==> src/rtl/sqr_wav_seq_ctrl.sv <==
// Segment-table sequencer for a square-wave generator: each table entry sets low/high
// times and a period count. The optional macro SQR_SEQ_LOOP_EN adds a `loop` input for repeated passes.
module sqr_wav_seq_ctrl (
    input  logic       clk,
    input  logic       rst_n,
    input  logic       wr_en,
    input  logic [2:0] wr_addr,
    input  logic [3:0] wr_low,
    input  logic [3:0] wr_high,
    input  logic [7:0] wr_reps,
    input  logic [2:0] last_idx,
`ifdef SQR_SEQ_LOOP_EN
    input  logic       loop,
`endif
    input  logic       start,
    input  logic       stop,
    input  logic       sqr_state,
    output logic [3:0] low_n,
    output logic [3:0] high_m,
    output logic       sqr_out,
    output logic       busy,
    output logic [2:0] seg_idx,
    output logic       done
);

    typedef enum logic [1:0] {
        ST_IDLE,
        ST_LOAD,
        ST_RUN,
        ST_DONE
    } state_e;

    state_e     state_q;
    logic [3:0] tab_low_q  [8];
    logic [3:0] tab_high_q [8];
    logic [7:0] tab_reps_q [8];
    logic [2:0] seg_idx_q;
    logic [2:0] last_q;
    logic [3:0] low_q;
    logic [3:0] high_q;
    logic [7:0] reps_q;
    logic [7:0] cnt_q;
    logic       prev_q;
    logic       busy_q;
    logic       done_q;
    logic       loop_act;

    logic       rise_d;
    logic [7:0] cnt_d;
    logic [7:0] reps_d;
    logic       is_last_d;

    // NOTE: the table sits in registers, not RAM, because reset must clear every entry.
    always_ff @(posedge clk) begin
        if (!rst_n) begin
            for (int i = 0; i < 8; i++) begin
                tab_low_q[i]  <= '0;
                tab_high_q[i] <= '0;
                tab_reps_q[i] <= '0;
            end
        end else if (wr_en) begin
            tab_low_q[wr_addr]  <= wr_low;
            tab_high_q[wr_addr] <= wr_high;
            tab_reps_q[wr_addr] <= wr_reps;
        end
    end

    // The previous-sample register runs in every state, so an edge seen during LOAD is not counted later.
    always_ff @(posedge clk) begin
        if (!rst_n) prev_q <= 1'b0;
        else        prev_q <= sqr_state;
    end

    // NOTE: every signal written in always_comb gets a default first, so no latch is inferred.
    always_comb begin
        rise_d    = sqr_state & ~prev_q;
        cnt_d     = cnt_q + 8'd1;
        is_last_d = (seg_idx_q == last_q);
        reps_d    = tab_reps_q[seg_idx_q];
        if (reps_d == 8'd0) reps_d = 8'd1;
    end

`ifdef SQR_SEQ_LOOP_EN
    logic loop_q;
    assign loop_act = loop_q;
`else
    assign loop_act = 1'b0;
`endif

    // NOTE: sequential state uses non-blocking assignments only, so every register updates on the same edge.
    always_ff @(posedge clk) begin
        if (!rst_n) begin
            state_q   <= ST_IDLE;
            seg_idx_q <= '0;
            last_q    <= '0;
            low_q     <= '0;
            high_q    <= '0;
            reps_q    <= '0;
            cnt_q     <= '0;
            busy_q    <= 1'b0;
            done_q    <= 1'b0;
`ifdef SQR_SEQ_LOOP_EN
            loop_q    <= 1'b0;
`endif
        end else begin
            done_q <= 1'b0;
            case (state_q)
                ST_IDLE: begin
                    if (start && !stop) begin
                        last_q    <= last_idx;
                        seg_idx_q <= '0;
                        busy_q    <= 1'b1;
                        state_q   <= ST_LOAD;
`ifdef SQR_SEQ_LOOP_EN
                        loop_q    <= loop;
`endif
                    end
                end
                ST_LOAD: begin
                    if (stop) begin
                        busy_q  <= 1'b0;
                        state_q <= ST_IDLE;
                    end else begin
                        low_q   <= tab_low_q[seg_idx_q];
                        high_q  <= tab_high_q[seg_idx_q];
                        reps_q  <= reps_d;
                        cnt_q   <= '0;
                        state_q <= ST_RUN;
                    end
                end
                ST_RUN: begin
                    if (stop) begin
                        busy_q  <= 1'b0;
                        state_q <= ST_IDLE;
                    end else if (rise_d && (cnt_q != 8'hFF)) begin
                        cnt_q <= cnt_d;
                        if (cnt_d == reps_q) begin
                            if (!is_last_d) begin
                                seg_idx_q <= seg_idx_q + 3'd1;
                                state_q   <= ST_LOAD;
                            end else if (loop_act) begin
                                // A looping sequence wraps to entry 0 and stays busy.
                                done_q    <= 1'b1;
                                seg_idx_q <= '0;
                                state_q   <= ST_LOAD;
                            end else begin
                                done_q  <= 1'b1;
                                busy_q  <= 1'b0;
                                state_q <= ST_DONE;
                            end
                        end
                    end
                end
                ST_DONE: begin
                    state_q <= ST_IDLE;
                end
                default: begin
                    busy_q  <= 1'b0;
                    state_q <= ST_IDLE;
                end
            endcase
        end
    end

    assign low_n   = low_q;
    assign high_m  = high_q;
    assign busy    = busy_q;
    assign done    = done_q;
    assign seg_idx = seg_idx_q;
    assign sqr_out = (state_q == ST_RUN) ? sqr_state : 1'b0;

endmodule
==> config.mk <==
export PLATFORM = ihp-sg13g2
export DESIGN_NAME = sqr_wav_seq_ctrl
export DESIGN_NICKNAME = d
export VERILOG_FILES = /design/src/rtl/sqr_wav_seq_ctrl.sv
export SDC_FILE = /design/constraint.sdc
export NUM_CORES = 1
export LEC_CHECK = 0
export ABC_AREA = 0
export BUFFER_PORTS_ARGS = -buffer_cell sg13g2_buf_2
export CORE_UTILIZATION = 45
export DETAILED_ROUTE_END_ITERATION = 10
export SLEW_MARGIN = 20
export SYNTH_ARGS = -nofsm -noshare
export SYNTH_HDL_FRONTEND = slang
export SYNTH_SLANG_ARGS = --single-unit
==> constraint.sdc <==
create_clock -name clk -period 2.2 [get_ports clk]
set_clock_uncertainty 0.05 [all_clocks]
set_input_delay 0.11 -clock clk [delete_from_list [all_inputs] [get_ports clk]]
set_output_delay 0.11 -clock clk [all_outputs]
set_load 0.05 [all_outputs]
==> Yosys cells after proc, flatten, opt, wreduce, memory -nomap -nowiden <==
Memories as Yosys holds them, arrays and structs flattened. A register that Yosys moved wholly into a read port is not among the register bits.
Index checks and enable logic that the tools add are counted.
{ "totals": {"reg_bits": 27, "ram_bits": 128, "input_bits": 28, "output_inout_bits": 14, "wordCells": 98, "memories": 3} }
{ "memory_table": {"columns": ["name", "depth", "width", "read_ports", "rd_clocked_by_memory_dff", "wr", "line", "source"], "rows": [
  ["tab_reps_q", 8, 8, 1, 1, 8, "36", "logic [7:0] tab_reps_q [8];"],
  ["tab_high_q", 8, 4, 1, 1, 8, "35", "logic [3:0] tab_high_q [8];"],
  ["tab_low_q", 8, 4, 1, 1, 8, "34", "logic [3:0] tab_low_q [8];"]
]} }
{ "classes": {"addsub": 2, "eq_ne": 16, "muxes": 42, "bitwise": 7, "n_reduce_logical": 20} }
{ "ops": {"columns": ["cell", "n"], "rows": [
  ["two-way mux 8 bit", 5],
  ["two-way mux 3 bit", 10],
  ["case mux 8 bit (2 select lines)", 1],
  ["two-way mux 1 bit", 15],
  ["inequality test 2 bit (second input constant)", 7],
  ["two-way mux 2 bit", 6],
  ["AND reduction 6 bit", 2],
  ["inequality test 3 bit (second input constant)", 3],
  ["adder 8 x 1 -> 8 bit (second input constant)", 1],
  ["== test 8 bit", 1],
  ["logical NOT 8 bit", 1],
  ["two-way mux 4 bit", 2],
  ["inequality test 8 bit (second input constant)", 1],
  ["case mux 2 bit (4 select lines)", 1],
  ["OR reduction 4 bit", 2],
  ["OR reduction 8 bit", 1],
  ["inverter 1 bit", 6],
  ["case mux 3 bit (2 select lines)", 1],
  ["OR reduction 5 bit", 1],
  ["== test 2 bit (second input constant)", 2],
  ["AND reduction 2 bit", 2],
  ["AND reduction 4 bit", 1],
  ["nonzero test 2 bit", 2],
  ["adder 3 x 1 -> 3 bit (second input constant)", 1],
  ["other kinds (9)", 12]
]} }

==> Longest topological paths before layout <==
Gate-level depths: netlist (run 1).
{ "logic_depth": {"depth_word": 8, "depth_mapped": 9, "mapped_depth_nobuf": 6} }

==> Worst setup path after synthesis (run 1) <==
No wires, ideal clock.
{ "synth_path": {"kind": "flip-flop to flip-flop", "startpoint": "register seg_idx_q[0], in the netlist seg_idx[0]", "endpoint": "register high_q[0], in the netlist high_m[0] (read register of tab_high_q)", "setup_ns": 0.125, "arrival_time_ns": 1.251, "path_slack_ns": 0.773, "stages_incl_launch_ff": 7, "n_path_buf": 2, "period_less_slack_ns": 1.427, "path_cell_list": "dfrbpq_1 > buf_1 > buf_2 > mux4_1 > mux2_1 > nor3_1 > nor3_1"} }
{ "synth_rtl": {"columns": ["item", "line", "source"], "rows": [
  ["from (decl)", "37", "logic [2:0] seg_idx_q;"],
  ["from (signal assigned)", "139", "seg_idx_q <= seg_idx_q + 3'd1;"],
  ["to (decl)", "40", "logic [3:0] high_q;"]
]} }

==> out/metrics.cfg, run 1 <==
[timing]
setup_slack_ns=0.4461
hold_violations=0
fin_crit_sh_pct=79.72
slew-limit-headroom_pct=79.32
drv_slew=0
setup_violations=0
fanout_violations=1
rsz0062_at_grt=no
worstMarginPinSlew_ns=0.5185
post-route-min-period_ns=1.754
fmax_mhz=570.2
tns_ns=0

[setup_path]
cp.buffers_inverters=1
cp_top_family=compound AO/OA/AOI/OAI gates
crit_type=reg2reg
rrSetupSlack_ns=0.45
max_stage_delay_ns=0.34
cp-end-kind=flip-flop
worstRegToRegCells=7
crit_required_ns=2.38
crit_arrival_ns=1.93
crit_fanout=8
crit_path_start_kind=flip-flop
slowest_stage=a221oi_1
r2r_start=cnt_q[0]$_SDFFE_PN0P_
cp_cell_sequence=and3_1, buf_1, nand3_1, mux2_1, a221oi_1, a21o_1, nand4_1

[power_and_ir_drop]
power_mw=7.623
switchingPower_mw=1.190
netSwitchingFraction_pct=15.62
p_leak_nw=1017
combPwrFrac_pct=3.5
peakVddDrop_v=0.01006
internal_power_mw=6.432
clkPwrFrac_pct=41.5
seq_power_share_pct=55.0
p_per_area_mw_per_mm2=406.4

[drt]
vias=6517
wl_per_cell_um=23.34
totalWireLength_mm=27.68
first_iter_violations=274
drt-pass1-iter-count=4
vias_per_cell=5.495
antenna_left=0
route.detailed.drc=0

[finish]
fin_area_mm2=0.01876
layout-drive-gt1-share_pct=8.853
syn2layout_area_growth_pct=22.24
diodes=0
nets=1210
fin_cells=1186

[hold_path]
hold_end=tab_reps_q[0][1]$_SDFFCE_PN0P_
hp-start=wr_addr[2]
min_path_cells=3
hold_class=in2reg

[clocking]
clk_latency_ns=0.37
clock_tree.buffer_depth=3
clock-root-buffer=buf_8
clkSlewWorstSetupHoldPaths_ns=0.03
cts_buffers=49
htree_levels=5
ctsResizeCount=0
numClockSinks=166
tritoncts=built
post-cts-setup-buffers=0

[place]
place_area_mm2=0.01686
pre_cts_ws_ns=0.4650
gp_congestion=0.4596
io_buffers=41
dp_cells=1109
dp_hpwl_mm=20.50

[floorplan]
rows=48
die_height_um=219.7
fp.dieW_um=219.7
start_util_pct=45.89
coreArea_mm2=0.03344
die-area_mm2=0.04825
nWellTaps=0
pin_count=42

[global_routing]
antenna_found_initial=0
grt_usage_pct=7.807
grt_max_degree=17
grt_pass1_vias=6720
grt_pass1_wl_mm=43.91
globalRouteOverflowTotal=0

[yosys]
syn_area_mm2=0.01535
syn_inst=907
ys.flop_type=dfrbpq_1
ys_warn_count=1
syn_avg_cell_area_um2=16.92
ys_seq_area_share_pct=52.99
synth-seq-cells=166
synth_cell_type_count=35

[run_status]
violations=max-fanout violations
status=complete, but fails checks

[flow_run]
drv_cap=0

-- final cells by class --
type | instances | area (um2)
clock buffers | 49 | 1504
flip-flops and latches | 166 | 8132
clock inverters | 6 | 32.66
repair buffers | 151 | 1413
multi-input cells | 624 | 6341
inverters | 24 | 130.6
fillers | 1818 | 14680
tie cells | 166 | 1205
-- sequential cells by signal, indices dropped and copies added, names as in the netlist, named ones only --
register,count
state_q,2
busy,1
low_n,4
seg_idx,3
cnt_q,8
last_q,3
reps_q,8
high_m,4
prev_q,1
tab_reps_q,64
done,1
tab_low_q,32
tab_high_q,32
-- cells by family after synthesis --
kind of cell | count (synthesis) | synth area share [%]
compound gates | 171 | 10.39
xor+xnor | 8 | 0.7567
buf+inv | 116 | 5.640
flops | 166 | 52.99
mux | 43 | 9.281
other cells | 1 | 0.04729
simple gates | 402 | 20.89
-- placed cells by master, fill, tap and decap left out, types with 2 or more instances in the layout --
cell           count
nor2_1            39
and2_1             6
o21ai_1          145
nor3_1            19
nand2_1          250
tiehi            166
buf_1             81
nor4_1             5
dfrbpq_1         166
buf_8             34
nand3_1           40
nand4_1            5
xnor2_1            6
mux4_1            32
buf_2             44
and3_1             2
inv_1             30
a21o_1             6
mux2_2             3
nand3b_1           3
nor2b_1            6
buf_4              3
a21oi_1           14
a22oi_1            3
or3_1              2
dlygate4sd3_1     22
buf_16            16
mux2_1             8
nand2b_1          18
or4_1              3
a221oi_1           2
xor2_1             2
-- worst max path at each step --
stage	depth (start not counted)	startpoint	slack, ns	endpoint
after floorplan	6	seg_idx[0]$_SDFFE_PN0P_	0.77	high_m[0]$_SDFFE_PN0P_
after global placement	7	cnt_q[0]$_SDFFE_PN0P_	0.52	flip-flop
after detailed placement	7	cnt_q[0]$_SDFFE_PN0P_	0.46	flip-flop
after CTS	7	cnt_q[0]$_SDFFE_PN0P_	0.46	flip-flop
after global routing	7	cnt_q[1]$_SDFFE_PN0P_	0.31	flip-flop
final	7	cnt_q[0]$_SDFFE_PN0P_	0.45	flip-flop
-- power by group through the flow --
stage	logic, mW	clock network (mW)	registers, mW
final	0.266	3.16	4.20
after global routing	0.301	3.34	4.20
after CTS	0.264	3.20	4.19
after detailed placement	0.238	0	4.23
after global placement	0.236	0	4.23
after floorplan	0.167	0	4.23
-- cells in the mapped netlist, drive strengths merged (5+ instances only) --
cell type / count / area (um2)
nand2: 251 / 1825
dfrbpq: 166 / 8132
o21ai: 145 / 1315
buf: 92 / 734.8
nand3: 40 / 362.9
nor2: 39 / 283.0
mux4: 32 / 1219
inv: 24 / 130.6
nor3: 20 / 188.7
nand2b: 18 / 163.3
a21oi: 15 / 141.5
mux2: 11 / 205.0
and2: 7 / 65.32
a21o: 6 / 76.20
nor2b: 6 / 54.43
nor4: 6 / 76.20
xnor2: 6 / 87.09
nand4: 5 / 54.43
-- metrics by stage --
stage	hold slack (ns)	util (%)
3_3_place_gp	0.2259	50.42
6_report	0.02973	56.09
2_1_floorplan	0.1465	-
4_1_cts	0.01600	56.09
5_1_grt	0.02146	56.09
3_5_place_dp	0.2298	50.42
-- repair_timing --
action / CTS / global route
endpoints found under the hold margin: 135 / 0
endpoints found under the setup margin: 0 / 0
hold buffers: 22 / 0
-- layer usage --
layer   track usage (%)  wire, um  up-vias
Metal3            12.74     12290       74
Metal2            18.99     15000     2843
Metal5                0         5        -
Metal4           0.1184       384        4
Metal1                -         -     3596
-- tightest hold or removal path, delay by kind of cell --
family	cells	cell delay, ns
AO/OA/AOI/OAI	1	0.10
AND/OR/NAND/NOR	1	0.10
buffers and inverters	1	0.07
Note: power is estimated with default switching activity, not from simulation.
==> run 2: changes to the inputs <==
- PLACE_DENSITY: default -> 0.66
- clock period: 2.2 -> 1.5 ns (I/O delays scaled with it)
==> run 2 against run 1 <==
Against the previous run: the run still ends with max-fanout violations unresolved; final area grew 1.2%; clock power grew 48%; core utilization up 0.67 points.
==> out/metrics.cfg, run 2 (same netlist as run 1, synthesis figures left out) <==
[run_status]
status=complete, but fails checks  ; unchanged
violations=max-fanout violations  ; unchanged

[finish]
final_cell_mix=nand2_1, tiehi, dfrbpq_1  ; was nand2_1, dfrbpq_1, tiehi
top_register=tab_reps_q  ; unchanged
diodes=0  ; unchanged
fin_area_mm2=0.01898  ; was 0.01876 mm2
multi_input_area_mm2=0.006341  ; unchanged
fillerInstances=1800  ; was 1818
layout_commonest_cell=nand2_1  ; unchanged
largest_reg_flops=64  ; unchanged
layout-drive-gt1-share_pct=10.65  ; was 8.853%
nets=1235  ; was 1210
top_regs=tab_reps_q: 64 flops, tab_high_q: 32 flops, tab_low_q: 32 flops  ; unchanged
seq_area_mm2=0.008138  ; was 0.008132 mm2
syn2layout_area_growth_pct=23.69  ; was 22.24%

[timing]
fin_crit_sh_pct=94.35  ; was 79.72%
setup_violations=0  ; unchanged
fanout_violations=1  ; unchanged
slew-limit-headroom_pct=82.71  ; was 79.32%
drv_slew=0  ; unchanged
post-route-min-period_ns=1.415  ; was 1.754 ns
fmax_mhz=706.6  ; was 570.2 MHz
rsz0062_at_grt=yes  ; was no
hold_violations=0  ; unchanged
worstMarginPinSlew_ns=0.4336  ; was 0.5185 ns

[hold_path]
hold_class=in2reg  ; unchanged

[power_and_ir_drop]
p_per_area_mw_per_mm2=591.8  ; was 406.4 mW/mm2
peakVddDrop_v=0.006471  ; was 0.01006 V
p_leak_nw=1008  ; was 1017 nW
power_mw=11.23  ; was 7.623 mW

[setup_path]
crit_type=reg2reg  ; unchanged
cp_cell_sequence=buf_8, mux4_1, or4_1, or4_1, a21oi_1, nor2_1, a21oi_1  ; was and3_1, buf_1, nand3_1, mux2_1, a221oi_1, a21o_1, nand4_1
cp.buffers_inverters=1  ; unchanged
crit_path_start_kind=flip-flop  ; unchanged
crit_fanout=8  ; unchanged
max_stage_delay_ns=0.27  ; was 0.34 ns
crit_arrival_ns=1.61  ; was 1.93 ns
slowest_stage=dfrbpq_1  ; was a221oi_1
crit_required_ns=1.70  ; was 2.38 ns
cp_top_family=simple AND/OR/NAND/NOR gates  ; was compound AO/OA/AOI/OAI gates
cp-end-kind=flip-flop  ; unchanged

[floorplan]
nWellTaps=0  ; unchanged
die_height_um=219.7  ; unchanged
fp.dieW_um=219.7  ; unchanged
start_util_pct=45.89  ; unchanged
rows=48  ; unchanged
pin_count=42  ; unchanged
coreArea_mm2=0.03344  ; unchanged
die-area_mm2=0.04825  ; unchanged

[drt]
wl_per_cell_um=23.30  ; was 23.34 um
route.detailed.drc=0  ; unchanged
vias=6748  ; was 6517
first_iter_violations=229  ; was 274
wl_metal3_mm=13.28  ; was 12.29 mm
antenna_left=0  ; unchanged
wl_metal4_um=484  ; was 384 um
totalWireLength_mm=28.22  ; was 27.68 mm
drt-pass1-iter-count=4  ; unchanged
vias_per_cell=5.572  ; was 5.495
metal2Wirelength_mm=14.45  ; was 15.00 mm

[global_routing]
grt_max_degree=17  ; unchanged
globalRouteOverflowTotal=0  ; unchanged
grt_pass1_vias=6937  ; was 6720
grt_usage_pct=7.921  ; was 7.807%
grt_pass1_wl_mm=44.69  ; was 43.91 mm
antenna_found_initial=0  ; unchanged

[clocking]
clkSlewWorstSetupHoldPaths_ns=0.03  ; about the same
cts_buffers=49  ; unchanged
clock_tree.buffer_depth=3  ; unchanged
numClockSinks=166  ; unchanged
tritoncts=built  ; unchanged
clk_latency_ns=0.37  ; about the same
htree_levels=5  ; unchanged
clock-root-buffer=buf_8  ; unchanged

[place]
io_buffers=41  ; unchanged
gp_congestion=0.4679  ; was 0.4596
place_area_mm2=0.01705  ; was 0.01686 mm2
dp_hpwl_mm=20.64  ; was 20.50 mm

[flow_run]
drv_cap=0  ; unchanged

run 2: changes by cell type in the layout (fill, tap and decap cells not counted), sizes merged:
cell	delta
buf	+25
run 2: layer usage:
layer / global-route usage [%] / up-vias / share of wire [%]
Metal5: 0 / - / 0.0071
Metal3: 13.48 / 85 / 47
Metal4: 0.08197 / 2 / 1.7
Metal2: 18.61 / 3012 / 51
Metal1: - / 3649 / -
run 2: repair_timing:
action | 4_1_cts | 5_1_grt
endpoints found under the setup margin | 9 | 19
gates cloned | 0 | 0
pin swaps | 1 | 5
endpoints found under the hold margin | 137 | 0
gates resized for setup | 1 | 8
hold buffers | 22 | 0
setup buffers | 1 | 2
run 2: cell type report:
type	count	share of cell area, %
Clock buffer	49	7.924
Clock inverter	6	0.1721
Inverter	24	0.6882
Multi-Input combinational cell	624	33.41
Sequential cell	166	42.87
Tie cell	166	6.347
Timing Repair Buffer	176	8.593
run 2: through the flow:
stage / hold WS (ns) / setup TNS, ns / utilization (%) / instances / worst slack, ns
floorplan: 0.1115 / 0 / - / 1072 / 0.07345
global placement: 0.1908 / 0 / 50.98 / 1131 / 0.05424
detailed placement: 0.1964 / -0.05126 / 50.98 / 1131 / -0.02139
CTS: 0.02474 / 0 / 56.68 / 1209 / 0.02923
global route: 0.05364 / -0.001302 / 56.76 / 1211 / -0.0007462
finish: 0.04281 / 0 / 56.76 / 1211 / 0.08473
run 2: power breakdown:
part	switching (mW)	internal, mW	total, mW
Combinational	0.252	0.148	0.400
Sequential	0.0361	6.12	6.15
Clock	1.51	3.17	4.68
run 2: path summary, 6_finish.rpt:
kind / start / end / slack (ns) / cells after the start
hold reg to reg: tab_low_q[1][0]$_SDFFCE_PN0P_ / tab_low_q[1][0]$_SDFFCE_PN0P_ / 0.24 / 2
setup reg to reg: flip-flop / reps_q[0]$_SDFFE_PN0P_ / 0.08 / 7
hold / removal: wr_addr[2] / tab_reps_q[0][2]$_SDFFCE_PN0P_ / 0.04 / 5
setup / recovery: flip-flop / reps_q[0]$_SDFFE_PN0P_ / 0.08 / 7
run 2: worst min-delay path, stage by stage:
cell and delay, ns:
buf_2 0.07, nor3_1 0.04, buf_2 0.13, nand2_1 0.06
o21ai_1 0.04
